**config.mk**
```make
export PLATFORM = ihp-sg13g2
export DESIGN_NAME = instruction_fetch_unit
export DESIGN_NICKNAME = d
export VERILOG_FILES = /design/src/rtl/risc_pkg.sv /design/src/rtl/next_pc_sel.sv /design/src/rtl/instruction_fetch_unit.sv
export SDC_FILE = /design/constraint.sdc
export NUM_CORES = 1
export LEC_CHECK = 0
export BUFFER_PORTS_ARGS = -buffer_cell sg13g2_buf_2
export CORE_ASPECT_RATIO = 0.6
export CORE_MARGIN = 18
export CORE_UTILIZATION = 45
export CTS_CLUSTER_DIAMETER = 80
export DETAILED_ROUTE_END_ITERATION = 8
export GPL_ROUTABILITY_DRIVEN = 0
export HOLD_SLACK_MARGIN = 0.15
export PLACE_DENSITY_LB_ADDON = 0.12
export SKIP_CTS_REPAIR_TIMING = 1
export SYNTH_ARGS = -nofsm -noshare
export SYNTH_HDL_FRONTEND = slang
export SYNTH_SLANG_ARGS = --single-unit
```
**constraint.sdc**
```tcl
create_clock -name clock -period 3.05 [get_ports clock]
set_input_delay 0.61 -clock clock [delete_from_list [all_inputs] [get_ports clock]]
set_output_delay 0.61 -clock clock [all_outputs]
set_load 0.005 [all_outputs]
```
**src/rtl/risc_pkg.sv**
```systemverilog
// rtl/risc_pkg.sv - shared encodings, IR field positions and fetch FSM states for the RISC core
package risc_pkg;

    typedef enum logic [1:0] {
        INSTR_R = 2'd0,
        INSTR_S = 2'd1,
        INSTR_I = 2'd2,
        INSTR_J = 2'd3
    } instr_type_e;

    typedef enum logic [1:0] {
        PC_INC    = 2'd0,
        PC_BRANCH = 2'd1,
        PC_JUMP   = 2'd2,
        PC_RET    = 2'd3
    } pc_src_e;

    // Shared with the control unit's stage sequencing.
    typedef enum logic [1:0] {
        IDLE = 2'd0,
        REQ  = 2'd1,
        HOLD = 2'd2
    } fetch_state_e;

    localparam int FC_MSB    = 31;
    localparam int FC_LSB    = 27;
    localparam int TYPE_MSB  = 26;
    localparam int TYPE_LSB  = 25;
    localparam int RS1_MSB   = 24;
    localparam int RS1_LSB   = 21;
    localparam int RD_MSB    = 20;
    localparam int RD_LSB    = 17;
    localparam int RS2_MSB   = 16;
    localparam int RS2_LSB   = 13;
    localparam int IMM16_MSB = 16;
    localparam int IMM16_LSB = 1;
    localparam int IMM24_MSB = 24;
    localparam int IMM24_LSB = 1;
    localparam int STOP_BIT  = 0;

endpackage

```
**src/rtl/next_pc_sel.sv**
```systemverilog
// rtl/next_pc_sel.sv - combinational next-PC selection from pc-source, immediates and return address
module next_pc_sel
    import risc_pkg::*;
#(
    parameter int                    ADDR_WIDTH = 32,
    parameter logic [ADDR_WIDTH-1:0] RESET_PC   = '0
) (
    input  logic [ADDR_WIDTH-1:0] pc,
    input  logic [1:0]            sig_pc_src,
    input  logic [15:0]           imm16,
    input  logic [23:0]           imm24,
    input  logic [ADDR_WIDTH-1:0] return_addr,
    input  logic                  first_fetch,
    output logic [ADDR_WIDTH-1:0] next_pc
);

    logic [ADDR_WIDTH-1:0] off16;
    logic [ADDR_WIDTH-1:0] off24;

    assign off16 = ADDR_WIDTH'($signed(imm16));
    assign off24 = ADDR_WIDTH'($signed(imm24));

    // Sums wrap modulo 2^ADDR_WIDTH by construction.
    always_comb begin
        next_pc = pc + ADDR_WIDTH'(1);
        if (first_fetch) begin
            next_pc = RESET_PC;
        end else begin
            case (pc_src_e'(sig_pc_src))
                PC_INC:    next_pc = pc + ADDR_WIDTH'(1);
                PC_BRANCH: next_pc = pc + off16;
                PC_JUMP:   next_pc = pc + off24;
                PC_RET:    next_pc = return_addr;
                default:   next_pc = pc + ADDR_WIDTH'(1);
            endcase
        end
    end

endmodule

```
**src/rtl/instruction_fetch_unit.sv**
```systemverilog
// rtl/instruction_fetch_unit.sv - PC, imem req/ack fetch FSM, IR and field decode; FETCH_STALL_CNT_EN adds stall/fetch counters
module instruction_fetch_unit
    import risc_pkg::*;
#(
    parameter int                    ADDR_WIDTH      = 32,
    parameter logic [ADDR_WIDTH-1:0] RESET_PC        = '0
`ifdef FETCH_STALL_CNT_EN
    ,
    parameter int                    STALL_CNT_WIDTH = 16
`endif
) (
    input  logic                  clock,
    input  logic                  reset_n,
    input  logic                  en_instruction_fetch,
    input  logic [1:0]            sig_pc_src,
    input  logic [ADDR_WIDTH-1:0] return_addr,
    output logic                  imem_req,
    output logic [ADDR_WIDTH-1:0] imem_addr,
    input  logic                  imem_ack,
    input  logic [31:0]           imem_rdata,
    output logic [ADDR_WIDTH-1:0] pc,
    output logic                  instr_valid,
    output logic [1:0]            InstructionType,
    output logic [4:0]            FunctionCode,
    output logic [3:0]            rs1,
    output logic [3:0]            rd,
    output logic [3:0]            rs2,
    output logic [15:0]           imm16,
    output logic [23:0]           imm24,
    output logic                  stop_bit
`ifdef FETCH_STALL_CNT_EN
    ,
    output logic [STALL_CNT_WIDTH-1:0] stall_cycles,
    output logic [31:0]                fetch_count
`endif
);

    fetch_state_e          state_q;
    fetch_state_e          state_d;
    logic                  first_fetch;
    logic [31:0]           ir;
    logic [ADDR_WIDTH-1:0] next_pc;
    logic                  start_fetch;
    logic                  accept;

    assign FunctionCode    = ir[FC_MSB:FC_LSB];
    assign InstructionType = ir[TYPE_MSB:TYPE_LSB];
    assign rs1             = ir[RS1_MSB:RS1_LSB];
    assign rd              = ir[RD_MSB:RD_LSB];
    assign rs2             = ir[RS2_MSB:RS2_LSB];
    assign imm16           = ir[IMM16_MSB:IMM16_LSB];
    assign imm24           = ir[IMM24_MSB:IMM24_LSB];
    assign stop_bit        = ir[STOP_BIT];

    next_pc_sel #(
        .ADDR_WIDTH (ADDR_WIDTH),
        .RESET_PC   (RESET_PC)
    ) u_next_pc_sel (
        .pc          (pc),
        .sig_pc_src  (sig_pc_src),
        .imm16       (imm16),
        .imm24       (imm24),
        .return_addr (return_addr),
        .first_fetch (first_fetch),
        .next_pc     (next_pc)
    );

    // An en pulse while a fetch is outstanding is dropped, not queued.
    always_comb begin
        state_d     = state_q;
        start_fetch = 1'b0;
        accept      = 1'b0;
        case (state_q)
            IDLE, HOLD: begin
                if (en_instruction_fetch) begin
                    start_fetch = 1'b1;
                    state_d     = REQ;
                end
            end
            REQ: begin
                if (imem_ack) begin
                    accept  = 1'b1;
                    state_d = HOLD;
                end
            end
            default: state_d = IDLE;
        endcase
    end

    always_ff @(posedge clock or negedge reset_n) begin
        if (!reset_n) begin
            state_q <= IDLE;
        end else begin
            state_q <= state_d;
        end
    end

    always_ff @(posedge clock or negedge reset_n) begin
        if (!reset_n) begin
            first_fetch <= 1'b1;
            pc          <= RESET_PC;
            ir          <= '0;
            imem_req    <= 1'b0;
            imem_addr   <= RESET_PC;
            instr_valid <= 1'b0;
        end else if (start_fetch) begin
            first_fetch <= 1'b0;
            imem_req    <= 1'b1;
            imem_addr   <= next_pc;
            instr_valid <= 1'b0;
        end else if (accept) begin
            ir          <= imem_rdata;
            pc          <= imem_addr;
            imem_req    <= 1'b0;
            instr_valid <= 1'b1;
        end
    end

`ifdef FETCH_STALL_CNT_EN
    always_ff @(posedge clock or negedge reset_n) begin
        if (!reset_n) begin
            stall_cycles <= '0;
            fetch_count  <= '0;
        end else begin
            if (state_q == REQ && !imem_ack && stall_cycles != '1) begin
                stall_cycles <= stall_cycles + STALL_CNT_WIDTH'(1);
            end
            if (accept) begin
                fetch_count <= fetch_count + 32'd1;
            end
        end
    end
`endif

endmodule

```
* Yosys cells after proc, flatten, opt, wreduce, memory -nomap -nowiden *
Cells that the tools add are included.

storage, ports and cells
  flip-flop bits (word level) = 101
  input port bits = 70
  output and inout port bits = 126
  word-level logic and storage cells = 37

cells by class
  add/subtract/negate cells = 3
  eq/ne operators = 7
  mux-type cells = 13
  bitwise gates (word level) = 1
  reductions and logical operators = 6

operators with widths
  cell                   number
  $pmux 32 s4            1
  $add 32x32->32         2
  $add 32x1->32 const B  1
  $mux 32                1
  $mux 1                 8
  $eq 2x2->1 const B     3
  $eq 2x1->1 const B     2
  $logic_not 2->1        2
  $mux 2                 2
  $ne 2x2->1 const B     2
  $pmux 2 s2             1
  $reduce_and 2->1       2
  $reduce_bool 2->1      1
  $reduce_or 2->1        1
  $not 1->1              1

* Longest topological paths before layout *
Gate-level depths: netlist (run 1).

  word-level depth = 5
  mapped depth = 16

* Modules after synthesis *
A second synthesis (run 1) with hierarchy kept.

second synthesis, totals
  cell total of the unflattened synthesis = 749
  area, all modules = 12237.8 sq um

modules (own cells, without submodules)
  module                  times used  cells each  area an instance (sq um)
  instruction_fetch_unit  1           251         7215.9
  next_pc_sel             1           498         5021.9

* Least setup slack after synthesis (run 1) *
OpenSTA, ideal clock, no wires.

  path kind = in2reg
  from = in sig_pc_src[0]
  to = reg imem_addr[25]
  arrival time = 2.474 ns
  slack = 0.448 ns
  stages on the path = 16
  buffers on the path = 4
  path through = buf_8 xor2_1 buf_8 and4_1 or4_1 buf_1 a21oi_2 o21ai_1 a221oi_1 o21ai_1 nand4_1 buf_4 mux2_1 xnor2_1 a21oi_1 o21ai_1

on the way
  word-level cells in the longest chain between the ends = 3
  elaborated cells between the ends (all ways) = 6
  those cells by class = 3 x eq/ne; 2 x mux; 1 x reduce/logical

ends and longest elaborated chain
  what                                      line                           text
  start: declaration                        instruction_fetch_unit.sv:15   input logic [1:0] sig_pc_src,
  $eq 2x2->1, or another cell as far along  next_pc_sel.sv:29              case (pc_src_e'(sig_pc_src))
  $pmux 32 s4 (*)                           next_pc_sel.sv:29
  $mux 32 (*)                               next_pc_sel.sv:26              if (first_fetch) begin
  end signal: assignment                    instruction_fetch_unit.sv:109  imem_addr <= next_pc;
  end: declaration                          instruction_fetch_unit.sv:18   output logic [ADDR_WIDTH-1:0] imem_addr,

Mark *: on every way between the ends. The rest lies on a longest branch, timed or not.
A chain may end at the register's enable or synchronous reset.

* Final worst setup path (run 1) *
  from = in sig_pc_src[0]
  to = reg imem_addr[27]

Same word-level chain as after synthesis.

==> flow_summary.ini, run 1 <==
[cts]
cts_tree = built
cts-root-buf = buf_8
htreeDepth = 4
cts_buffer_depth = 2
clkSlewWorstSetupHoldPaths_ps = 30
clock-sinks = 101
numCtsBuffers = 17
clk_latency_ps = 300

[global_route]
grt_usage_pct = 9.97
grt_max_degree = 17
grt_pass1_vias = 6436
antenna_found_initial = 0
grt-ovfl-total = 0
grt_pass1_wl_microns = 46100

[timing]
final_max_slew_viol_count = 0
worst_slack_ps = 281
max_freq_mhz = 361
worst_clock_skew_ps = 12.6
worst-slew-pin-transition_ps = 355
finalHoldViolCount = 0
slew_headroom_pct = 85.8
hold_slack_ps = 300
fin_crit_ps = 2770
setup_viol = 0
fin_crit_sh_pct = 90.8
drv_fanout = 1
rsz0062_at_grt = no

[synthesis]
synth-simple-area-share_pct = 16.1
syn_inst = 777
synth.distinct_cells = 32
synth_comb_area_leader = compound AO/OA/AOI/OAI gates
yosysSeqAreaShare_pct = 41.7
avgSynthCellArea_sq_um = 15.3
ys_ff_latch = 101
synth_nets = 847
syn_area_sq_um = 11900
synth-xor-area-share_pct = 5.26
synthTopCellsByArea = dfrbpq_1, mux2_1, o21ai_1, buf_1, a21oi_1
synthMuxAreaShare_pct = 11.2
synth_top_area_cell = dfrbpq_1
yosysWarnings = 1
synth_top_area_share_pct = 41.7
synth_compound_area_share_pct = 17.9

[power_and_ir_drop]
clkPwrFrac_pct = 17.8
p_seq_share_pct = 45.1
p_leak_nw = 823
p_comb_share_pct = 37.1
swShare_pct = 31.8
power_density_nw_per_um2 = 476
intPower_w = 0.00466
netSwitchingPower_w = 0.00217
ir_drop_v = 0.00882

[drt]
route.detailed.drc = 0
vias = 6188
wire_per_inst_microns = 30.3
ant_nets = 0
routed_wl_microns = 30200
drt-initial-drc-count = 394
vias_per_cell = 6.22
dr.pass1.iters = 5

[outcome]
status = finished with violations
violations = max-fanout violations

[worst_setup_path]
max_stage_delay_ps = 240
critPathRequiredTime_ps = 3210
cp.arrival_ps = 2930
slowest_stage = o21ai_1
end_kind = flip-flop
crit_top_cell = o21ai_1
critPathKind = primary input to flip-flop
cp_max_fo = 8
crit_chain = buf_2 > xor2_1 > buf_1 > nand3b_1 > a221oi_1 > a21oi_2 > o21ai_1 > a221oi_1 > o21ai_1 > nand4_1 > buf_2 > buf_1 > o21ai_1 > o21ai_1 > xnor2_1 > o21ai_1
worstSetupStartpointType = primary input

[final_layout]
n_antenna_cell = 0
num-nets-final = 1056
area_delta_synth_final_pct = 20.9
n_fill_cell = 1496
final_util_pct = 55.0
drive_gt1_share_pct = 21.8

[place]
dp_hpwl_microns = 24500
place.port_buffers = 195
place_ws_ps = -39.0

[min_path]
min_path_type = flip-flop to flip-flop

[floorplan]
die-area_sq_um = 39800
tapCellCount = 0
dieWidth_microns = 246
io_pins = 196
rows = 33
die_h_microns = 162
core_sq_um = 26100
start_util_pct = 45.5

[flow_run]
cap_violations = 0
layout by cell type (no fill, tap or decap):
cell type and count:
o21ai_1 94, nand3b_1 3, nand3_1 21, nor2_1 42, nand4_1 2, buf_8 1
and4_1 3, a21oi_2 1, nor3_1 10, or2_1 6, nor2b_1 17, nand2b_1 20
or4_1 4, xnor2_1 30, buf_1 89, buf_2 197, a21oi_1 59, buf_16 16
and3_1 4, mux2_1 73, inv_1 44, and3_2 1, nor4_1 4, a22oi_1 21
and2_1 26, a221oi_1 19, a21o_1 17, dfrbpq_1 101, or3_1 2, nor3_2 1
nand2_1 54, xor2_1 13
cells by family (layout without fill, tap and decap cells):
logic type / count (synthesis) / count (layout)
compound gates: 211 / 211
mux: 73 / 73
flops: 101 / 101
simple gates: 220 / 220
buf+inv: 129 / 347
xor+xnor: 43 / 43
final timing paths:
check                         startpoint       endpoint  slack [ps]  depth (start not counted)
setup / recovery           sig_pc_src[0]  imem_addr[27]         280                         16
hold / removal             imem_addr[22]  imem_addr[22]         300                          2
setup reg to reg                  ir[13]  imem_addr[27]         610                         16
hold reg to reg            imem_addr[22]  imem_addr[22]         300                          2
max in group asynchronous        reset_n  imem_addr[16]        1800                          4
min in group asynchronous        reset_n         pc[30]         560                          1
worst max-delay path, delay by kind of cell:
kind                   cells  cell delay [ps]
AO/OA/AOI/OAI              8             1250
AND/OR/NAND/NOR            2              290
buffers and inverters      4              550
XOR/XNOR                   2              230
metal layers:
layer,global-route usage [%],wire length (microns),up-vias
Metal1,-,-,3176
Metal2,23.0,15000,2870
Metal3,17.4,14500,140
Metal4,0.168,660,2
Metal5,0,13,-
cells in the mapped netlist (all sizes together):
cell type  number
nand3b          3
nor2           42
a21oi          60
and3            5
nand2          54
and4            3
a221oi         19
xor2           13
or2             6
and2           26
o21ai          94
a21o           17
or4             4
nand4           2
nor2b          17
inv            33
dfrbpq        101
nand2b         20
a22oi          21
buf            96
mux2           73
nor4            4
nand3          21
or3             2
xnor2          30
nor3           11
through the flow:
step           cells  TNS (ps)  total power, W  cell area, sq um
2_1_floorplan    777         0         0.00457             11900
3_3_place_gp     966         0         0.00557             13500
3_5_place_dp     966     -39.0         0.00563             13500
4_1_cts          994         0         0.00686             14300
5_1_grt          995         0         0.00725             14400
6_report         995         0         0.00684             14400
flip-flops by register name, summed over array words and instances (netlist names):
| register | count |
|---|---|
| instr_valid | 1 |
| ir | 32 |
| imem_req | 1 |
| imem_addr | 32 |
| state_q | 2 |
| first_fetch | 1 |
| pc | 32 |
area by class of cell:
class / count / area, sq um / area share (%)
clock buffer: 17 / 749 / 5.22
timing repair buffer: 286 / 2430 / 16.9
clock inverter: 11 / 59.9 / 0.417
inverter: 33 / 180 / 1.25
multi-input combinational: 547 / 5990 / 41.7
sequential: 101 / 4950 / 34.5
power by group through the flow:
stage	Clock, W	Sequential, W	Combinational [W]
after floorplan	0	0.00289	0.00169
after global placement	0	0.00308	0.00249
after detailed placement	0	0.00310	0.00252
after CTS	0.00123	0.00309	0.00254
after global routing	0.00129	0.00317	0.00280
final	0.00121	0.00308	0.00254
Note: power is estimated with default switching activity, not from simulation.
==> run 2: changes to the inputs <==
Settings changed: BUFFER_PORTS_ARGS -buffer_cell sg13g2_buf_2 to default, DONT_BUFFER_PORTS from default to 1, SYNTH_HIERARCHICAL from default to 1.
==> flow_summary.ini, run 2 <==
[outcome]
status = finished with violations
violations = max-fanout violations

[timing]
worst_slack_ps = 315
worst_clock_skew_ps = 4.53
fin_crit_sh_pct = 89.7
final_max_slew_viol_count = 0
finalHoldViolCount = 0
drv_fanout = 1
slew_headroom_pct = 84.8
worst-slew-pin-transition_ps = 381
rsz0062_at_grt = no
hold_slack_ps = 333
fin_crit_ps = 2740
max_freq_mhz = 366
setup_tns_ps = 0
setup_viol = 0

[cts]
htreeDepth = 4
clkSlewWorstSetupHoldPaths_ps = 30
cts_buffer_depth = 2
clk_latency_ps = 300
cts_tree = built
cts-root-buf = buf_8
clock-sinks = 101
numCtsBuffers = 17

[min_path]
min_path_type = flip-flop to flip-flop

[synthesis]
ys_ff_latch = 101
syn_area_sq_um = 12200
synth_top_area_share_pct = 40.4
avgSynthCellArea_sq_um = 16.3
synth_nets = 819
netlist_top_cells_count = dfrbpq_1, mux2_1, nand2_1
synthTopCellsByArea = dfrbpq_1, mux2_1, a21oi_1, xnor2_1, nand2_1
yosysWarnings = 4
synth-main-ff-cell = dfrbpq_1
synth.distinct_cells = 37
syn_inst = 749
synth_top_area_cell = dfrbpq_1
yosysSeqAreaShare_pct = 40.4
synth.most_common_cell = dfrbpq_1

[drt]
drt-initial-drc-count = 268
routed_wl_microns = 27500
vias_per_cell = 7.11
wire_per_inst_microns = 37.3
ant_nets = 0
vias = 5230
dr.pass1.iters = 4
route.detailed.drc = 0

[worst_setup_path]
ff2ff_path_depth = 12
cp.arrival_ps = 2910
r2r_start = ir[16]
crit_start = sig_pc_src[0]
critPathKind = primary input to flip-flop
timing.rr.end = imem_addr[31]
critPathRequiredTime_ps = 3230
reg2reg_setup_slack_ps = 540
crit_path_end = imem_addr[25]
cp_max_fo = 27
end_kind = flip-flop
worstSetupStartpointType = primary input

[global_route]
grt-ovfl-total = 0
grt_pass1_vias = 5466
grt_pass1_wl_microns = 40500
grt_usage_pct = 8.87
grt_max_degree = 102
antenna_found_initial = 0

[final_layout]
layout_commonest_cell = dfrbpq_1
drive_gt1_share_pct = 4.08
top_regs = imem_addr x32, ir x32, pc x32
final_cell_mix = dfrbpq_1, mux2_1, nand2_1
area_delta_synth_final_pct = 1.35
n_antenna_cell = 0
num-nets-final = 797

[floorplan]
start_util_pct = 46.1
die-area_sq_um = 40800
core_sq_um = 26500
tapCellCount = 0
die_h_microns = 164
dieWidth_microns = 249
rows = 33
io_pins = 196

[power_and_ir_drop]
power_density_nw_per_um2 = 508
p_leak_nw = 954
ir_drop_v = 0.00806
design_power_total_w = 0.00630

[place]
dp_hpwl_microns = 21700
place.port_buffers = 0
place_ws_ps = 104

[flow_run]
cap_violations = 0
run 2: changes by cell type after synthesis, sizes merged, moves of 10 or more:
cell / before / now
a221oi: 19 / 9
buf: 96 / 83
nor3: 11 / 22
mux2: 73 / 100
nand3: 21 / 32
a22oi: 21 / 9
nand4: 2 / 12
and2: 26 / 16
nand3b: 3 / 21
o21ai: 94 / 44
run 2: metrics by stage:
step | cells | util, % | area, sq um
floorplan | 749 | - | 12200
global placement | 708 | 43.7 | 11600
detailed placement | 708 | 43.7 | 11600
CTS | 736 | 46.8 | 12400
global route | 736 | 46.8 | 12400
finish | 736 | 46.8 | 12400
run 2: cell type report:
type / count / area (sq um)
clock buffer: 17 / 749
clock inverter: 11 / 59.9
fill: 1553 / 14100
inverter: 32 / 174
multi-input combinational: 533 / 6170
sequential: 101 / 4950
timing repair buffer: 42 / 305
run 2: cell families (layout without fill, tap and decap cells):
group / count (synthesis) / in the layout / synth area share, %
muxes: 100 / 100 / 14.8
AOI/OAI and AO/OA: 132 / 132 / 11.0
buffers and inverters: 115 / 102 / 9.18
DFF: 101 / 101 / 40.4
xor gates and xnor gates: 38 / 38 / 4.51
and+or+nand+nor: 263 / 263 / 20.1
run 2: per-layer routing:
layer | wire length, microns | vias to the layer above | track usage, %
Metal5 | 0 | - | 0
Metal4 | 404 | 0 | 0.0986
Metal1 | - | 2620 | -
Metal2 | 12900 | 2526 | 19.0
Metal3 | 14100 | 84 | 16.6
run 2: report_power, final:
group          total [W]  internal (W)  switching, W
logic            0.00184      0.000934      0.000905
clock network    0.00122      0.000796      0.000421
registers        0.00324       0.00264      0.000606
run 2: worst min path at each step:
stage / from / endpoint / slack [ps] / cells past startpoint
4_1_cts: instr_valid / instr_valid / 340 / 2
3_3_place_gp: state_q[1] / state_q[1] / 310 / 2
3_5_place_dp: instr_valid / instr_valid / 320 / 2
5_1_grt: instr_valid / instr_valid / 350 / 2
2_1_floorplan: first_fetch / first_fetch / 270 / 2
6_report: instr_valid / instr_valid / 330 / 2
run 2: critical path, cell delays in order:
cell and delay, ps:
nor2b_1 270, buf_1 180, a22oi_1 170, xor2_1 180, nor3_1 170, and3_1 180
a21o_2 160, nand3_1 290, a221oi_1 280, o21ai_1 150, nand3_1 70, nand3b_1 90
mux2_1 130
==> run 3: changes to the inputs <==
Settings changed: CORE_UTILIZATION 45 to 40.
==> flow_summary.ini, run 3 (synthesis gave the netlist of run 2 again) <==
[cts]
cts_buffer_depth = 2
clk_latency_ps = 300
cts_tree = built
clkSlewWorstSetupHoldPaths_ps = 30
cts-root-buf = buf_8
htreeDepth = 4
numCtsBuffers = 17
clock-sinks = 101

[worst_setup_path]
max_stage_delay_ps = 290
crit_path_end = imem_addr[29]
crit_family = simple AND/OR/NAND/NOR gates
cp.arrival_ps = 2730
end_kind = flip-flop
r2r_start = ir[16]
critPathRequiredTime_ps = 3230
path_depth = 12
reg2reg_setup_slack_ps = 630
worstSetupStartpointType = primary input
critPathKind = primary input to flip-flop
crit_start = sig_pc_src[1]
cp_max_fo = 28
crit_chain = nor2b_1 > buf_1 > a21oi_1 > xnor2_1 > nand4_1 > nand2_1 > a21oi_1 > nand3_1 > a221oi_1 > mux2_1 > o21ai_1 > mux2_1
slowest_stage = nor2b_1
path_buf_inv = 1
timing.rr.end = imem_addr[28]
ff2ff_path_depth = 13

[outcome]
violations = max-fanout violations
status = finished with violations

[power_and_ir_drop]
power_density_nw_per_um2 = 508
ir_drop_v = 0.00541
p_leak_nw = 1150

[drt]
drt-initial-drc-count = 321
routed_wl_microns = 28100
ant_nets = 0
dr.pass1.iters = 4
route.detailed.drc = 0
vias = 5264
wire_per_inst_microns = 38.2
vias_per_cell = 7.15

[floorplan]
die_h_microns = 171
dieWidth_microns = 262
rows = 35
die-area_sq_um = 44900
start_util_pct = 41.1
core_sq_um = 29800
io_pins = 196
tapCellCount = 0

[final_layout]
seq_area_sq_um = 4950
final_cell_mix = dfrbpq_1, mux2_1, nand2_1
drive_gt1_share_pct = 4.08
layout_commonest_cell = dfrbpq_1
multi_input_area_sq_um = 6170
area_delta_synth_final_pct = 1.35
num-nets-final = 797
n_fill_cell = 1839
top_regs = imem_addr x32, ir x32, pc x32
n_antenna_cell = 0
postLayoutCellArea_sq_um = 12400

[timing]
final_max_slew_viol_count = 0
setup_tns_ps = 0
fin_crit_ps = 2550
rsz0062_at_grt = no
max_freq_mhz = 392
fin_crit_sh_pct = 83.7
slew_headroom_pct = 85.6
finalHoldViolCount = 0
worst-slew-pin-transition_ps = 362
setup_viol = 0
drv_fanout = 1
worst_clock_skew_ps = 6.41

[global_route]
grt_usage_pct = 8.27
grt-ovfl-total = 0
grt_pass1_wl_microns = 41800
antenna_found_initial = 0
grt_max_degree = 102
grt_pass1_vias = 5564

[place]
dpl_cell_area_sq_um = 11600
dp_hpwl_microns = 22000
place.port_buffers = 0

[flow_run]
cap_violations = 0

[min_path]
min_path_type = flip-flop to flip-flop
## run 3: final cells by class
cell class                      instances  share of cell area (%)
Timing Repair Buffer                   42                    2.46
Clock inverter                         11                   0.483
Clock buffer                           17                    6.04
Multi-Input combinational cell        533                    49.7
Inverter                               32                    1.40
Sequential cell                       101                    39.9
## run 3: stage by stage
step | utilization, % | power [W] | cells | hold slack [ps] | worst slack, ps
6_report | 41.6 | 0.00630 | 736 | 320 | 497
2_1_floorplan | - | 0.00466 | 749 | 270 | 562
3_3_place_gp | 38.9 | 0.00508 | 708 | 310 | 288
5_1_grt | 41.6 | 0.00669 | 736 | 341 | 330
3_5_place_dp | 38.9 | 0.00511 | 708 | 312 | 225
4_1_cts | 41.6 | 0.00636 | 736 | 322 | 524
## run 3: how the worst min path moves through the flow
stage                     start          end  depth (start not counted)
floorplan           first_fetch  first_fetch                          2
global placement     state_q[1]   state_q[1]                          2
detailed placement   state_q[1]   state_q[1]                          2
CTS                  state_q[1]   state_q[1]                          2
global route        instr_valid  instr_valid                          2
finish              instr_valid  instr_valid                          2
## run 3: where the power goes
| part | internal, W | switching, W | total [W] |
|---|---|---|---|
| Sequential | 0.00264 | 0.000606 | 0.00325 |
| Clock | 0.000796 | 0.000425 | 0.00122 |
| Combinational | 0.000934 | 0.000901 | 0.00183 |
## run 3: worst register-to-register path, delay by kind of cell, from the launching register on
kind | cells | stage delay (ps)
DFF | 1 | 270
AOI/OAI and AO/OA | 5 | 730
buffers and inverters | 1 | 150
muxes | 2 | 310
and+or+nand+nor | 5 | 860
## run 3: layer usage
layer	vias up	wire length (microns)	global-route usage [%]	share of wire, %
Metal4	2	528	0.0200	1.9
Metal1	2621	-	-	-
Metal3	90	14500	15.3	52
Metal2	2551	13100	18.1	46
Metal5	-	2	0	0.0071
